**config.mk**
```make
export PLATFORM = asap7
export DESIGN_NAME = output_port
export DESIGN_NICKNAME = d
export VERILOG_FILES = /design/src/rtl/output_port.sv
export SDC_FILE = /design/constraint.sdc
export NUM_CORES = 1
export LEC_CHECK = 0
export BUFFER_PORTS_ARGS = -buffer_cell BUFx2_ASAP7_75t_R
export CORE_ASPECT_RATIO = 0.7
export CORE_MARGIN = 1.2
export CORE_UTILIZATION = 60
export CORNER = TC
export CTS_CLUSTER_SIZE = 16
export DETAILED_ROUTE_END_ITERATION = 7
export HOLD_SLACK_MARGIN = 8.0
export PLACE_DENSITY = 0.89
export RECOVER_POWER = 25
export SLEW_MARGIN = 15
export SYNTH_ARGS = -nofsm -noshare
export SYNTH_HDL_FRONTEND = slang
export SYNTH_SLANG_ARGS = --single-unit
```
**constraint.sdc**
```tcl
# times in ps, capacitances in fF
create_clock -name clk -period 1740 [get_ports clk]
set_input_delay 522 -clock clk [delete_from_list [all_inputs] [get_ports clk]]
set_output_delay 522 -clock clk [all_outputs]
set_load 5 [all_outputs]
```
**src/rtl/output_port.sv**
```systemverilog
// Router output port: round-robin arbitration of head flits, packet lock until tail,
// and a first-word fall-through FIFO toward the link.
module output_port #(
    parameter int unsigned DEPTH = 4
) (
    input  logic        clk,
    input  logic        reset,
    input  logic [16:0] dataIn0,
    input  logic [16:0] dataIn1,
    input  logic [16:0] dataIn2,
    input  logic [16:0] dataIn3,
    input  logic [16:0] dataIn4,
    input  logic [4:0]  request,
    input  logic        readyIn,
    output logic [4:0]  grant,
    output logic        available,
    output logic        ready,
    output logic [15:0] dataOut,
    output logic        validOut
);
    localparam int unsigned NPORTS = 5;
    localparam int unsigned AW     = $clog2(DEPTH);
    localparam int unsigned CW     = AW + 1;

    typedef enum logic {IDLE, LOCKED} state_t;

    state_t        state_q, state_d;
    logic [2:0]    owner_q, owner_d;
    logic [2:0]    ptr_q, ptr_d;
    logic [16:0]   din [NPORTS];
    logic [2:0]    winner;
    logic          found;
    logic          push;
    logic          pop;
    logic [15:0]   push_data;
    logic [AW-1:0] wr_ptr_q;
    logic [AW-1:0] rd_ptr_q;
    logic [CW-1:0] count_q;
    logic [15:0]   mem [DEPTH];

    assign din[0] = dataIn0;
    assign din[1] = dataIn1;
    assign din[2] = dataIn2;
    assign din[3] = dataIn3;
    assign din[4] = dataIn4;

    function automatic logic is_head(input logic [15:0] f);
        return f[15:14] == 2'b11;
    endfunction

    function automatic logic is_tail(input logic [15:0] f);
        return f[15:14] == 2'b10;
    endfunction

    function automatic logic [2:0] next_port(input logic [2:0] p);
        return (p >= 3'd4) ? 3'd0 : p + 3'd1;
    endfunction

    // Round-robin search starting at ptr for a valid, requesting head flit
    always_comb begin
        logic [2:0] idx;
        idx    = ptr_q;
        winner = 3'd0;
        found  = 1'b0;
        for (int k = 0; k < int'(NPORTS); k++) begin
            if (!found && request[idx] && din[idx][16] && is_head(din[idx][15:0])) begin
                found  = 1'b1;
                winner = idx;
            end
            idx = next_port(idx);
        end
    end

    // Lock FSM: next state, owner/pointer update, grant and push
    always_comb begin
        state_d   = state_q;
        owner_d   = owner_q;
        ptr_d     = ptr_q;
        push      = 1'b0;
        push_data = din[owner_q][15:0];
        grant     = 5'b00000;
        case (state_q)
            IDLE: begin
                if (found) begin
                    grant = 5'b00001 << winner;
                    if (ready) begin
                        push      = 1'b1;
                        push_data = din[winner][15:0];
                        owner_d   = winner;
                        ptr_d     = next_port(winner);
                        state_d   = LOCKED;
                    end
                end
            end
            LOCKED: begin
                grant = 5'b00001 << owner_q;
                if (din[owner_q][16] && ready) begin
                    push = 1'b1;
                    if (is_tail(din[owner_q][15:0])) begin
                        state_d = IDLE;
                    end
                end
            end
            default: state_d = IDLE;
        endcase
        if (!reset) begin
            grant = 5'b00000;
            push  = 1'b0;
        end
    end

    always_ff @(posedge clk or negedge reset) begin
        if (!reset) begin
            state_q <= IDLE;
            owner_q <= 3'd0;
            ptr_q   <= 3'd0;
        end else begin
            state_q <= state_d;
            owner_q <= owner_d;
            ptr_q   <= ptr_d;
        end
    end

    assign available = (state_q == IDLE);
    assign ready     = (count_q < CW'(DEPTH));
    assign validOut  = (count_q != '0);
    assign dataOut   = validOut ? mem[rd_ptr_q] : 16'h0000;
    assign pop       = validOut & readyIn;

    // FIFO pointers and occupancy; pointers wrap naturally since DEPTH is a power of two
    always_ff @(posedge clk or negedge reset) begin
        if (!reset) begin
            wr_ptr_q <= '0;
            rd_ptr_q <= '0;
            count_q  <= '0;
        end else begin
            if (push) wr_ptr_q <= wr_ptr_q + AW'(1);
            if (pop)  rd_ptr_q <= rd_ptr_q + AW'(1);
            case ({push, pop})
                2'b10:   count_q <= count_q + CW'(1);
                2'b01:   count_q <= count_q - CW'(1);
                default: count_q <= count_q;
            endcase
        end
    end

    always_ff @(posedge clk) begin
        if (push) mem[wr_ptr_q] <= push_data;
    end

endmodule
```
Yosys cells after proc, flatten, opt, wreduce, memory -nomap -nowiden
Memories as Yosys holds them, arrays and structs flattened.
Index checks and enable logic that the tools add are counted.
- register bits: 14
- memory bits (writable): 64
- output and inout port bits: 24
- word-level logic and storage cells: 139
- memories kept: 1
- add/subtract/negate cells: 9
- magnitude comparators: 18
- equal/unequal tests: 8
- shift operators: 2
- mux-type cells: 64
- bitwise logic cells: 9
- reduce and logical (&&, ||, !) cells: 22
- memory list (name ; words ; bits a word ; rd ports ; clocked after memory_dff ; write ports ; line ; source):
    mem ; 4 ; 16 ; 1 ; 0 ; 1 ; 39 ; logic [15:0] mem [DEPTH];
- operators with widths (operator ; number):
    17-bit binary-select mux with 3-bit select ; 7
    17-bit 2-to-1 mux ; 12
    16-bit 2-to-1 mux ; 6
    3-bit 2-to-1 mux ; 10
    4-bit >= comparator, second input constant ; 7
    3-bit NOT with 4-bit output ; 7
    3-bit by 4-bit < comparator with 1-bit output, second input constant ; 5
    3-bit by 1-bit adder with 3-bit output, second input constant ; 6
    1-bit 2-to-1 mux ; 18
    1-bit binary-select mux with 3-bit select ; 5
    3-bit >= comparator, second input constant ; 5
    1-bit logical AND ; 15
    2-bit == test, second input constant ; 7
    5-bit 2-to-1 mux ; 2
    5-bit one-hot mux with 2 select lines ; 1
    1-bit by 3-bit left shift with 5-bit output, first input constant ; 2
    3-bit one-hot mux with 2 select lines ; 1
    2-bit by 1-bit adder with 2-bit output, second input constant ; 2
    1-bit logical NOT ; 4
    1-bit one-hot mux with 2 select lines ; 2
    3-bit < comparator, second input constant ; 1
    3-bit AND reduction ; 1
    3-bit nonzero test ; 1
    3-bit by 1-bit subtractor with 3-bit output, second input constant ; 1
    other kinds (4) ; 4

Depth between registers and ports, before layout
- word-level depth: 34
- depth in mapped cells: 13

Worst setup path after synthesis
No wires, ideal clock.
- path type: in2out
- from: input request[4]
- to: output grant[2]
- arrival: 867.6 ps
- required time: 1218.0 ps
- path slack: 350.4 ps
- stages: 10
- path buffers: 1
- cells stage by stage: AND4x2 > AND3x4 > AO221x1 > OA31x2 > AND4x2 > AOI22x1 > NAND3x2 > BUFx3 > AND3x1 > OA21x2
- word-level cells in the longest chain between the ends: 29
- elaborated cells on any way between the ends: 42
- classes of those cells: 1 x shift; 23 x mux; 18 x reduce/logical
- ends and longest elaborated chain (what ; line ; source):
    start, declared ; 13 ; input logic [4:0] request,
    1-bit binary-select mux with 3-bit select ; 66 ; if (!found && request[idx] && din[idx][16] && is_head(din[idx][15:0])) begin
    1-bit 2-to-1 mux (not written as such) ; 66 ;
    1-bit logical AND (2 in a row) ; 66 ;
    1-bit 2-to-1 mux ; 66 ;
    1-bit logical NOT ; 66 ;
    1-bit logical AND (3 in a row) ; 66 ;
    1-bit 2-to-1 mux ; 66 ;
    1-bit logical NOT ; 66 ;
    [8 not listed] ; -- ;
    1-bit 2-to-1 mux ; 66 ;
    1-bit logical NOT ; 66 ;
    1-bit logical AND (3 in a row) ; 66 ;
    3-bit 2-to-1 mux ; 66 ;
    1-bit by 3-bit left shift with 5-bit output ; 85 ; grant = 5'b00001 << winner;
    5-bit 2-to-1 mux (*) ; 84 ; if (found) begin
    5-bit one-hot mux with 2 select lines (*) ; 82 ; case (state_q)
    5-bit 2-to-1 mux (*) ; 106 ; if (!reset) begin
    end, declared ; 15 ; output logic [4:0] grant,
Every way passes the cells marked *; elsewhere a longest branch is shown, timed or not. The select of a mux whose other input is x is not followed.

Final worst setup path
- from: input dataIn4[16]
- to: output grant[2]
- word-level cells in the longest chain between the ends: 30
- elaborated cells on any way between the ends: 47
- classes of those cells: 1 x shift; 28 x mux; 18 x reduce/logical
- ends and longest elaborated chain (what ; line ; source):
    start, declared ; 12 ; input logic [16:0] dataIn4,
    17-bit binary-select mux with 3-bit select ; 66 ;
    17-bit 2-to-1 mux (2 in a row) ; -- ;
    1-bit logical AND (2 in a row) ; 66 ;
    1-bit 2-to-1 mux ; 66 ;
    1-bit logical NOT ; 66 ;
    1-bit logical AND (3 in a row) ; 66 ;
    1-bit 2-to-1 mux ; 66 ;
    1-bit logical NOT ; 66 ;
    [8 not listed] ; -- ;
    1-bit 2-to-1 mux ; 66 ;
    1-bit logical NOT ; 66 ;
    1-bit logical AND (3 in a row) ; 66 ;
    3-bit 2-to-1 mux ; 66 ;
    1-bit by 3-bit left shift with 5-bit output ; 85 ;
    5-bit 2-to-1 mux (*) ; 84 ;
    5-bit one-hot mux with 2 select lines (*) ; 82 ;
    5-bit 2-to-1 mux (*) ; 106 ;
Marked as above.

==> flow_summary.toml <==
[critical_path]
crit_top_cell = "BUFx2"
crit_slowest_cell = "NAND3x2"
critPathMaxFanout = 30
worst_path_largest_cell_delay_ps = 115
cp_cell_sequence = "BUFx2, AND4x1, AND3x4, AO221x1, OA31x2, AND5x1, AOI211x1, NAND3x2, AND3x1, OA21x2, BUFx2"
cp-end-kind = "output pin"
startpoint_type = "input pin"
crit_required_ps = 1218
setup.worst_path.class = "in -> out"
critPathArrivalTime_ps = 1012

[cts]
insertion_delay_ps = 66
htreeDepth = 3
root_buffer = "BUFx4"
cts_tree = "done"
clk_pin_slew_ps = 26
cts.sink_count = 78
holdBufCountCts = 0
cts_buffers = 9
cts_setup_buffers = 0
ctsResizeCount = 0
clk_path_buf_depth = 2

[grt]
grt.total_usage = 0.122
grt_max_degree = 67
grt.overflow.total = 0
grt_pass1_vias = 7040
grt_first_pass_wirelength_um = 3560

[die]
ios = 117
start_util = 0.626
core_area_um2 = 156
die-area_um2 = 230
fp.dieW_um = 17.6
row_count = 38
die_height_um = 13.1

[routing]
drt_iter0_drc = 318
dr.max_layer_used = "M6"
ant_nets = 0
vias = 8059
wl_per_cell_um = 2.49
viasPerCell = 8.53
drc = 0
wl_m2_um = 828
m4WireLength_um = 432
wl_m3_um = 1030
first_pass_iters = 4
wirelength_um = 2350

[power]
ir_drop_mv = 1.68
leakagePower_nw = 82.9
powerDensity_nw_per_um2 = 5080

[final_layout]
fillers = 794
n_antenna_cell = 0
multi_input_comb_area_um2 = 65.5
final_common_cell = "BUFx2"
syn2layout_area_growth_pct = 7.64
post-route-util = 0.674
regArea_um2 = 24.0
layout_common_cells = "116 x BUFx2, 85 x NAND2x1, 79 x AND2x2, 68 x AO21x1, 64 x DFFHQNx1"
drive_gt1_frac = 0.491
fin_nets = 957

[sta]
clock.fmax_mhz = 652
setup_tns_ps = 0
tightest_slew_ps = 248
finalMaxSlewViolations = 0
period_needed_ps = 1534
rsz0062_at_grt = "false"
setup_viol = 0
finalCritPeriodShare = 0.882
final_hold_viol_count = 0
fin_skew_ps = 4.75
relSlewSlack = 0.224

[yosys]
synth-seq-cells = 78
ys_warn_count = 1
synth_top_area_cell = "DFFHQNx1"
synth_area_per_cell_um2 = 0.125
synth.distinct_cells = 51
synthFlopType = "DFFHQNx1"
ys_async_sr_fraction = 0.179
synthCells = 780
syn_area_um2 = 97.5
netlist.area_leader.share = 0.192
ys_seq_area_frac = 0.246
synth_area_leaders = "DFFHQNx1 19%, OA31x2 7.9%, NAND2x1 7.6%"

[hold_path]
hold_class = "reg -> reg"

[placed_design]
dp_hpwl_um = 1740
place_congestion = 0.665
io_buffers = 116

[run]
drv_cap = 0

[outcome]
status = "completed"
-- worst paths after layout --
| path | startpoint | cells after the start | slack [ps] | end |
|---|---|---|---|---|
| max | dataIn4[16] | 11 | 206 | grant[2] |
| min | mem[1][7] | 2 | 65 | mem[1][7] |
| max reg2reg | ptr_q[1] | 9 | 949 | mem[3][3] |
| min reg2reg | mem[1][7] | 2 | 65 | mem[1][7] |
| max in group asynchronous | reset | 1 | 1251 | owner_q[0] |
| min in group asynchronous | reset | 1 | 462 | count_q[1] |
-- layout make-up --
class | count | area share
flip-flops and latches | 78 | 0.228
clock inverters | 6 | 0.00709
repair buffers | 119 | 0.0831
multi-input cells | 595 | 0.624
well taps | 76 | 0.0211
tie cells | 14 | 0.00584
clock buffers | 10 | 0.00987
inverters | 47 | 0.0200
-- metrics by stage --
step | area (µm²) | setup slack (ps) | total power [mW] | cells | hold slack [ps]
floorplan | 98.0 | 350 | 0.465 | 793 | 63.8
global placement | 103 | 228 | 0.496 | 929 | 65.5
detailed placement | 103 | 221 | 0.499 | 929 | 65.3
CTS | 105 | 220 | 0.530 | 945 | 65.3
global route | 105 | 191 | 0.549 | 945 | 67.1
finish | 105 | 206 | 0.532 | 945 | 65.4
-- flip-flops by register name (all words and copies together), names as in the netlist --
| register | cells |
|---|---|
| state_q | 1 |
| wr_ptr_q | 2 |
| mem | 64 |
| rd_ptr_q | 2 |
| count_q | 3 |
| owner_q | 3 |
| ptr_q | 3 |
-- worst max-delay path: cells and delay by family --
kind                   cells  cell delay [ps]
AND/OR/NAND/NOR            5              293
AO/OA/AOI/OAI              4              144
buffers and inverters      2               45
-- cells in the mapped netlist, types with 13 or more instances --
master / number
AO221x1: 20
NAND2x1: 85
AND2x2: 79
OA21x2: 45
NOR2x1: 16
AND4x2: 13
BUFx2: 29
OR4x1: 14
OA211x2: 55
OA31x2: 35
DFFASRHQNx1: 14
BUFx3: 13
INVx1: 45
AO21x2: 21
AND3x1: 19
OR2x2: 21
AND4x1: 23
DFFHQNx1: 64
AO21x1: 67
-- per-layer routing --
layer,vias up,track usage
M5,3,0.0246
M1,3013,-
M7,-,0
M6,0,0
M2,4128,0.303
M3,826,0.221
M4,89,0.0468
-- report_power, final --
part / leakage, nW / switching [mW] / internal (mW)
clock network: 1.84 / 0.0202 / 0.0122
logic: 64.0 / 0.191 / 0.181
registers: 17.0 / 0.0299 / 0.0987
-- cell families after synthesis --
logic type | count (synthesis) | share of synthesized area
and+or+nand+nor | 302 | 0.296
AOI/OAI and AO/OA | 285 | 0.365
buffers and inverters | 106 | 0.0794
DFF | 78 | 0.246
xor gates and xnor gates | 8 | 0.0132
other | 1 | 0.000449
No activity file was read; power rests on OpenSTA's default activity.
